<file path="src/rtl/postage_filter_hls_deadlock_reporter.sv">
// Qualifies a persistent, unchanging monitor block pattern as a deadlock.
// On detection it latches a snapshot, emits one report word (valid/ready), then holds a sticky flag until cleared.
module postage_filter_hls_deadlock_reporter #(
  parameter int NUM_MON = 4,
  parameter int IDX_W   = 2,
  parameter int THRESH  = 1024,
  parameter int CNT_W   = 16
) (
  input  logic                        clock,
  input  logic                        reset,
  input  logic [NUM_MON-1:0]          block_sigs,
  input  logic                        deadlock_clear,
  output logic                        deadlock,
  output logic                        report_valid,
  input  logic                        report_ready,
  output logic [8+IDX_W+NUM_MON-1:0]  report_data,
  output logic [CNT_W-1:0]            stable_cnt
);

  typedef enum logic [1:0] {WATCH, REPORT, HOLD} state_t;

  localparam logic [CNT_W-1:0] CNT_ONE = CNT_W'(1);
  localparam logic [CNT_W-1:0] CNT_THR = CNT_W'(THRESH);

  state_t             state_q, state_d;
  logic [CNT_W-1:0]   cnt_q, cnt_d, cnt_watch;
  logic [NUM_MON-1:0] prev_q, prev_d;
  logic [NUM_MON-1:0] pat_q, pat_d;
  logic [IDX_W-1:0]   idx_q, idx_d, low_idx;
  logic [7:0]         ev_q, ev_d;
  logic               detect;

  // Descending scan so the lowest set bit is the last one written.
  always_comb begin
    low_idx = '0;
    for (int i = NUM_MON - 1; i >= 0; i--) begin
      if (block_sigs[i]) low_idx = IDX_W'(i);
    end
  end

  always_comb begin
    if (block_sigs == '0)            cnt_watch = '0;
    else if (block_sigs == prev_q)   cnt_watch = cnt_q + CNT_ONE;
    else                             cnt_watch = CNT_ONE;
    detect = (state_q == WATCH) && (cnt_watch == CNT_THR);
  end

  always_ff @(posedge clock) begin
    if (reset) begin
      state_q <= WATCH;
      cnt_q   <= '0;
      prev_q  <= '0;
      pat_q   <= '0;
      idx_q   <= '0;
      ev_q    <= '0;
    end else begin
      state_q <= state_d;
      cnt_q   <= cnt_d;
      prev_q  <= prev_d;
      pat_q   <= pat_d;
      idx_q   <= idx_d;
      ev_q    <= ev_d;
    end
  end

  always_comb begin
    state_d = state_q;
    cnt_d   = cnt_q;
    prev_d  = prev_q;
    pat_d   = pat_q;
    idx_d   = idx_q;
    ev_d    = ev_q;
    case (state_q)
      WATCH: begin
        cnt_d  = cnt_watch;
        prev_d = block_sigs;
        if (detect) begin
          state_d = REPORT;
          pat_d   = block_sigs;
          idx_d   = low_idx;
          ev_d    = (ev_q == 8'hFF) ? ev_q : ev_q + 8'd1;
        end
      end
      // Count and pattern history are frozen while the report is outstanding.
      REPORT: begin
        if (report_ready) state_d = HOLD;
      end
      HOLD: begin
        cnt_d  = '0;
        prev_d = '0;
        if (deadlock_clear) state_d = WATCH;
      end
      default: state_d = WATCH;
    endcase
  end

  always_comb begin
    deadlock     = (state_q != WATCH);
    report_valid = (state_q == REPORT);
    report_data  = {ev_q, idx_q, pat_q};
    stable_cnt   = cnt_q;
  end

endmodule

</file>
<file path="config.mk">
export PLATFORM = asap7
export DESIGN_NAME = postage_filter_hls_deadlock_reporter
export DESIGN_NICKNAME = d
export VERILOG_FILES = /design/src/rtl/postage_filter_hls_deadlock_reporter.sv
export SDC_FILE = /design/constraint.sdc
export NUM_CORES = 1
export LEC_CHECK = 0
export BUFFER_PORTS_ARGS = -buffer_cell BUFx2_ASAP7_75t_R
export CAP_MARGIN = 5
export CORE_MARGIN = 1
export CORE_UTILIZATION = 47
export CORNER = TC
export CTS_CLUSTER_DIAMETER = 15
export DETAILED_ROUTE_END_ITERATION = 10
export PLACE_DENSITY = 0.83
export SYNTH_ARGS = -nofsm -noshare
export SYNTH_HDL_FRONTEND = slang
export SYNTH_SLANG_ARGS = --single-unit
export TNS_END_PERCENT = 5
</file>
<file path="constraint.sdc">
# times in ps, capacitances in fF
create_clock -name clock -period 354 [get_ports clock]
set_clock_uncertainty 15 [all_clocks]
set_input_delay 53.1 -clock clock [delete_from_list [all_inputs] [get_ports clock]]
set_output_delay 53.1 -clock clock [all_outputs]
set_load 2 [all_outputs]
</file>
-- After elaboration in Yosys (flattened, before gate mapping)
Index checks and enable logic that the tools add are counted.
- RAM bits: 0
- input bits: 8
- bits in read-only memories: 0
- word-level logic and storage cells: 37
- flip-flop bits (word level): 36
- output and inout bits: 32
- memories kept: 0
- latch bits: 0
- reduce and logical (&&, ||, !) cells: 8
- bitwise logic cells: 1
- magnitude comparators: 0
- eq/ne operators: 8
- shift-type cells: 0
- multiplexer cells: 12
- div/mod/pow operators: 0
- $mul: 0
- add/sub/neg operators: 2
- operators with widths (kind ; number):
    $mux 16 ; 2
    $pmux 16 s2 ; 1
    $add 16x1->16 const B ; 1
    $eq 16x11->1 const B ; 1
    $mux 2 ; 7
    $add 8x1->8 const B ; 1
    $eq 8x8->1 const B ; 1
    $pmux 4 s2 ; 1
    $pmux 2 s3 ; 1
    $reduce_and 3->1 ; 2
    $eq 4x4->1 ; 1
    $logic_not 4->1 ; 1
    $ne 2x2->1 const B ; 2
    $reduce_bool 2->1 ; 2
    $eq 2x1->1 const B ; 1
    $eq 2x2->1 const B ; 1
    $logic_not 2->1 ; 1
    $ne 2x1->1 const B ; 1
    $reduce_and 2->1 ; 1
    $logic_and 1x1->1 ; 1
    $not 1->1 ; 1

-- Logic depth before layout (Yosys ltp)
Gate-level depths: netlist of run 1.
- depth in word-level cells: 7
- mapped depth: 11
- mapped depth without buffers: 7

-- Worst setup path before layout of run 1
No wires, ideal clock.
- kind: register to register
- start point: reg cnt_q[2], in the netlist stable_cnt[2]
- end point: reg idx_q[1]
- setup slack: -30.8 ps
- stages on the path, launching flop included: 9
- arrival: 349.2 ps
- required time: 318.5 ps
- path buffers: 1
- clock period less this slack: 384.8 ps
- setup time: 20.5 ps
- path through: DFFHQNx1 > OR4x1 > BUFx6f > OA31x2 > OR5x1 > OR5x1 > AO21x2 > OR5x1 > NAND2x1
- cells in the longest elaborated chain, start to end: 6
- ends and longest elaborated chain (item ; RTL line ; text):
    start: declaration ; 26 ; logic [CNT_W-1:0] cnt_q, cnt_d, cnt_watch;
    start signal: assignment ; 58 ; cnt_q <= cnt_d;
    $add 16x1->16 ; 43 ; else if (block_sigs == prev_q) cnt_watch = cnt_q + CNT_ONE;
    $mux 16 ; 43 ;
    $mux 16 ; 42 ; if (block_sigs == '0) cnt_watch = '0;
    $eq 16x11->1 ; 45 ; detect = (state_q == WATCH) && (cnt_watch == CNT_THR);
    $logic_and 1x1->1 ; 45 ;
    $reduce_and 2->1 (no line) ; -- ;
    end signal: assignment ; 61 ; idx_q <= idx_d;
    end: declaration ; 29 ; logic [IDX_W-1:0] idx_q, idx_d, low_idx;
No other way between the ends.
A chain may end at the register's enable or synchronous reset.

-- Worst setup path in the final report of run 1
Ends and elaborated chain as after synthesis.

==> results of run 1 <==
## per-stage QoR
stage / cell area [um2] / setup slack [ps] / total power (W) / hold WS (ps) / cells
after global placement: 39.85 / -19.45 / 0.0001498 / 45.19 / 397
after global routing: 41.19 / -23.22 / 0.0002348 / 2.463 / 408
final: 41.19 / -17.61 / 0.0002304 / 4.156 / 408
after CTS: 40.91 / -15.86 / 0.0002296 / 2.887 / 405
after detailed placement: 39.85 / -23.75 / 0.0001502 / 46.69 / 397
after floorplan: 33.78 / -27.42 / 0.0001444 / 43.69 / 279
## state kept, by name, summed over array words and instances, names as in the netlist
signal / count
state_q: 2
ev_q: 8
pat_q: 4
prev_q: 4
stable_cnt: 16
idx_q: 2
## worst register-to-register path, stage delays in order, from the launching register on
cell and delay [ps]:
DFFHQNx1 63, OR4x2 64, OA31x2 34, OR5x1 48
OR5x1 46, AO21x2 35, OR5x1 43, NAND2x1 13
## per-layer routing
layer / track usage / share of wire / vias to the layer above
M1: - / - / 1094
M2: 0.1674 / 0.38 / 1445
M3: 0.1568 / 0.49 / 169
M4: 0.02682 / 0.10 / 24
M5: 0.01262 / 0.021 / 0
M6: 0 / 0 / 0
M7: 0 / 0 / -
## cell usage in the layout (no fill, tap or decap), types with 3 or more instances in the layout
cell / synthesis / final
BUFx3: 5 / 33
OA21x2: 14 / 14
DFFHQNx1: 36 / 36
AO21x1: 20 / 20
NAND2x1: 13 / 13
OR5x1: 5 / 5
INVx1: 38 / 38
BUFx6f: 5 / 5
OR4x1: 11 / 10
OA211x2: 5 / 5
XOR2x2: 7 / 7
NOR2x1: 13 / 13
OR2x4: 3 / 3
AND3x1: 13 / 13
BUFx2: 7 / 44
AOI21x1: 15 / 15
OR4x2: 2 / 3
OAI21x1: 12 / 12
XNOR2x2: 4 / 4
OR3x1: 21 / 20
AND4x1: 3 / 3
AND2x2: 6 / 6
## how the worst max path moves through the flow
| stage | startpoint | to | slack (ps) | depth (start not counted) |
|---|---|---|---|---|
| after global placement | block_sigs[0] | ev_q[1]$_SDFFE_PP0P_ | -19 | 9 |
| after global routing | stable_cnt[2]$_SDFFE_PP0P_ | idx_q[1]$_SDFFE_PP0P_ | -23 | 7 |
| final | stable_cnt[2]$_SDFFE_PP0P_ | idx_q[1]$_SDFFE_PP0P_ | -18 | 7 |
| after CTS | stable_cnt[3]$_SDFFE_PP0P_ | idx_q[1]$_SDFFE_PP0P_ | -16 | 7 |
| after detailed placement | block_sigs[0] | idx_q[1]$_SDFFE_PP0P_ | -24 | 8 |
| after floorplan | stable_cnt[2]$_SDFFE_PP0P_ | ev_q[7]$_SDFFE_PP0P_ | -27 | 9 |
## power by group through the flow
| stage | sequential [W] | clock, W | combinational, W |
|---|---|---|---|
| after floorplan | 0.000126 | 0 | 0.0000180 |
| after global routing | 0.000121 | 0.0000874 | 0.0000264 |
| after global placement | 0.000126 | 0 | 0.0000234 |
| after detailed placement | 0.000126 | 0 | 0.0000237 |
| final | 0.000121 | 0.0000839 | 0.0000255 |
| after CTS | 0.000121 | 0.0000843 | 0.0000243 |
## timing repair
item | CTS | global route
hold endpoints to repair | 0 | 0
setup endpoints to repair | 14 | 14
resized for setup | 2 | 1
setup buffers | 0 | 3
gates cloned | 0 | 0
pin swaps | 7 | 3
## layout make-up
class	instances	area, um2
Sequential cell	36	10.50
Tap cell	62	1.808
Multi-Input combinational cell	186	19.83
Timing Repair Buffer	77	6.459
Fill cell	356	29.32
Clock inverter	1	0.1021
Inverter	39	1.720
Clock buffer	7	0.7727
## logic make-up after synthesis
| kind of cell | share of synthesized area |
|---|---|
| AOI/OAI and AO/OA | 0.2382 |
| xor gates and xnor gates | 0.06258 |
| buffers and inverters | 0.1083 |
| DFF | 0.3107 |
| and+or+nand+nor | 0.2801 |
==> reports/metrics.cfg, run 1 <==
[run_status]
status=finished, violations left
violations=setup timing

[route]
route.detailed.drc=0
via_count=2732
drt_pre_antenna_iters=4
vias_per_cell=6.696
m3WireLength_um=329
drt_wl_total_um=669
postRouteAntennaNets=0
wl_per_cell_um=1.640
drt_iter0_drc=64
dr_wl_m4_um=70
wl_m2_um=254

[cts]
cts_tree=done
cts.path.max_buffers=2
hold_buffers=0
cts.clk_slew.worst_paths_ps=37
numCtsBuffers=5
cts.sink_count=36
htree_num_levels=2
root_buffer=BUFx2
clk_latency_ps=53

[timing]
setup_ws_ps=-17.61
timing.fmax_mhz=2691
fin_tns_setup_ps=-119.7
worstMarginPinSlew_ps=153.5
fin_crit_ps=371.6
setup_viol=13
rsz0062_at_grt=true
maxSlewHeadroom=0.5202
finalHoldViolations=0
maxSlewViolCount=0
fin_crit_sh=1.050

[logic_synthesis]
async_flop_share=0
seq_area_frac_synth=0.3107
ys_ff_latch=36
postSynthCellCount=279
yosys-top-cells-area=DFFHQNx1, OR3x1, AO21x1
yosysMostFrequentCell=INVx1
yosysTopAreaCellShare=0.3107
synth_fp_nets=287
syn_area_um2=33.78
ys.flop_type=DFFHQNx1
yosysTopAreaCell=DFFHQNx1
yosys-top-cells-count=INVx1, DFFHQNx1, OR3x1
synth_warnings=1
post_synth_num_cell_types=36
syn_avg_cell_area_um2=0.1211

[worst_setup_path]
slowest_delay_ps=64
cp_common_cell=OR5x1
worst_setup_path_start_kind=flip-flop
end_kind=flip-flop
r2r_cells=7
crit_family=simple AND/OR/NAND/NOR gates
slowest_stage=OR4x2
path_max_fanout=8
reg2reg_setup_slack_ps=-18
arrival_ps=398
reg2reg_to=idx_q[1]$_SDFFE_PP0P_
crit_chain=OR4x2, OA31x2, OR5x1, OR5x1, AO21x2, OR5x1, NAND2x1
r2r-start=stable_cnt[2]$_SDFFE_PP0P_
crit_type=reg2reg
worstPathRequired_ps=380
cp_num_buf_inv=0

[global_routing]
grt_usage=0.07522
grt_pass1_vias=2523
gr-total-overflow=0
grt_pass1_wl_mm=1.102
grt_max_degree=22

[power]
comb_power_share=0.111
p_int_w=0.0001725
switchingPower_w=0.00005784
power.density_nw_per_um2=5594
p_sw_frac=0.2510
pwr-share-seq=0.525
ir_worst_vdd_uv=2502
p_leak_nw=43.48
p_clk_frac=0.364

[placement]
gp_congestion=0.5266
hpwl_um=506.2
io_buffers=39

[die]
dieHeight_um=10.48
io_pins=40
rows=31
die_area_um2=109.8
die_width_um=10.48
fp.coreArea_um2=70.51
start_util=0.4791

[cells_and_area]
syn_to_final_growth_pct=21.92
antenna_cells=0
final_nets=353
fin_util=0.5842
drive_above_1_share=0.3960

[worst_hold_path]
whs_endpoint=state_q[1]$_SDFFE_PP0P_
hp-class=in2reg
worstHoldStart=deadlock_clear
whs_path_depth=3

[run]
drv_cap=0

Note: power is estimated with default switching activity, not from simulation.
==> run 2, diff against run 1 <==
- PLACE_DENSITY: 0.83 -> 0.7
==> run 2 against run 1 <==
Net effect: critical path depth is 2 higher; die area did not move; non-clock buffer count rose by 1; sequential power barely moved; clock power shrank 14%; the run still ends with setup timing unresolved; routed wire length up 2.4%; sequential share of layout area rose by 0.19 points; register-to-register slack worse by 3 ps.
==> reports/metrics.cfg, run 2 (synthesis gave the netlist of run 1 again) <==
[run_status]
status=finished, violations left
violations=setup timing

[timing]
fin_crit_sh=1.058  ; +0.008476
rsz0062_at_grt=true
setup_ws_ps=-20.61  ; -3.000 ps
setup_viol=15  ; +2
maxSlewViolCount=0  ; unchanged
finalHoldViolations=0  ; unchanged
worstMarginPinSlew_ps=149.8  ; -3.751 ps
fin_crit_ps=374.6  ; +3.001 ps
whs_ps=5.744  ; +1.588 ps
maxSlewHeadroom=0.5319  ; +0.01172
timing.fmax_mhz=2669  ; -0.80%

[route]
via_count=2636  ; -3.5%
wl_per_cell_um=1.675  ; +2.1%
dr_wl_m4_um=53  ; -24%
m3WireLength_um=328  ; -0.30%
drt_pre_antenna_iters=3  ; -1
postRouteAntennaNets=0  ; unchanged
drt_iter0_drc=105  ; +64%
route.detailed.drc=0  ; unchanged
wl_m2_um=283  ; +11%
vias_per_cell=6.445  ; -3.7%
drt_wl_total_um=685  ; +2.4%

[worst_setup_path]
reg2reg_setup_slack_ps=-21  ; -3 ps
slowest_stage=DFFHQNx1
slowest_delay_ps=65  ; +2 ps
worst_setup_path_start_kind=flip-flop
worstPathRequired_ps=378  ; -3 ps
crit_chain=BUFx3, OR5x2, OR4x1, OA21x2, OR5x1, AO21x1, BUFx6f, OR3x1, AOI21x1
reg2reg_to=ev_q[7]$_SDFFE_PP0P_
arrival_ps=398  ; about the same
crit_type=reg2reg
path_max_fanout=16  ; +8
r2r_cells=9  ; +2
r2r-start=stable_cnt[0]$_SDFFE_PP0P_
end_kind=flip-flop

[placement]
gp_congestion=0.5185  ; -1.5%
placed_area_um2=39.96  ; +0.29%
hpwl_um=522.9  ; +3.3%
io_buffers=39  ; unchanged
dp_cells=399  ; +0.50%

[cts]
hold_buffers=0  ; unchanged
cts.clk_slew.worst_paths_ps=34  ; -3 ps
clk_latency_ps=55  ; +2 ps
cts_tree=done
cts.sink_count=36  ; unchanged
cts.path.max_buffers=2  ; unchanged
root_buffer=BUFx2
htree_num_levels=2  ; unchanged
numCtsBuffers=5  ; unchanged

[global_routing]
grt_max_degree=22  ; unchanged
grt_usage=0.07707  ; +0.001849
gr-total-overflow=0  ; unchanged
grt_pass1_wl_mm=1.102  ; unchanged
grt_pass1_vias=2421  ; -4.0%

[die]
fp.coreArea_um2=70.51  ; unchanged
die_area_um2=109.8  ; unchanged
start_util=0.4791  ; unchanged
die_width_um=10.48  ; unchanged
rows=31  ; unchanged
dieHeight_um=10.48  ; unchanged
io_pins=40  ; unchanged

[power]
ir_worst_vdd_uv=1393  ; -44%
power.density_nw_per_um2=5321  ; -4.9%
power_w=0.0002175  ; -5.6%
p_leak_nw=43.31  ; -0.39%

[cells_and_area]
final_nets=354  ; +0.28%
largest_reg_flops=16  ; unchanged
n_fill_cell=388  ; +9.0%
drive_above_1_share=0.3948  ; -0.001141
finalNonFillerCells=409  ; +0.25%
final_area_um2=40.88  ; -0.74%
antenna_cells=0  ; unchanged
final_common_cell=BUFx2
layout_common_cells=BUFx2, INVx1, DFFHQNx1, BUFx3
syn_to_final_growth_pct=21.02

[worst_hold_path]
whs_endpoint=state_q[1]$_SDFFE_PP0P_
hp-class=in2reg
whs_path_depth=3  ; unchanged
worstHoldStart=deadlock_clear

[run]
drv_cap=0  ; unchanged

## run 2: metrics by stage
stage / util / worst slack [ps] / setup TNS [ps]
after detailed placement: 0.5668 / -24.65 / -256.3
after CTS: 0.5796 / -20.78 / -179.5
after floorplan: - / -27.42 / -168.5
after global placement: 0.5668 / -19.11 / -197.6
after global routing: 0.5798 / -26.84 / -292.1
final: 0.5798 / -20.61 / -202.4
## run 2: worst max-delay path by stage
stage	endpoint	start	slack, ps	cells past startpoint
global route	ev_q[7]$_SDFFE_PP0P_	stable_cnt[0]$_SDFFE_PP0P_	-27	9
floorplan	ev_q[7]$_SDFFE_PP0P_	stable_cnt[2]$_SDFFE_PP0P_	-27	9
CTS	ev_q[7]$_SDFFE_PP0P_	stable_cnt[0]$_SDFFE_PP0P_	-21	9
finish	ev_q[7]$_SDFFE_PP0P_	stable_cnt[0]$_SDFFE_PP0P_	-21	9
detailed placement	ev_q[1]$_SDFFE_PP0P_	block_sigs[0]	-25	9
global placement	ev_q[1]$_SDFFE_PP0P_	block_sigs[0]	-19	9
## run 2: final cells by class
| type | instances | area [um2] | share of cell area |
|---|---|---|---|
| multi-input combinational | 186 | 19.65 | 0.4807 |
| sequential | 36 | 10.50 | 0.2568 |
| timing repair buffer | 78 | 6.488 | 0.1587 |
| tap | 62 | 1.808 | 0.04422 |
| inverter | 39 | 1.720 | 0.04208 |
| clock buffer | 7 | 0.6415 | 0.01569 |
| clock inverter | 1 | 0.07290 | 0.001783 |
## run 2: report_power, final
group          switching (W)  internal (W)  total (W)
Sequential        0.00000119      0.000120   0.000121
Combinational      0.0000120     0.0000121  0.0000242
Clock              0.0000421     0.0000301  0.0000722
## run 2: routing by layer
layer  track usage  part of all wire  vias to the layer above
M2          0.1771              0.41                     1391
M3          0.1497              0.48                      120
M4         0.02645             0.077                       31
M6               0                 0                        0
M7               0                 0                        -
M5         0.02218             0.029                        0
M1               -                 -                     1094
## run 2: critical path: cells and delay by family (launching register included)
kind            cells  cell delay (ps)
compound gates      3               57
buf+inv             2               52
flops               1               65
simple gates        4              168
## run 2: what timing repair did
| item | 4_1_cts | 5_1_grt |
|---|---|---|
| setup buffers | 2 | 0 |
| pin swaps | 5 | 3 |
| setup endpoints to repair | 15 | 15 |
| gates resized for setup | 1 | 1 |
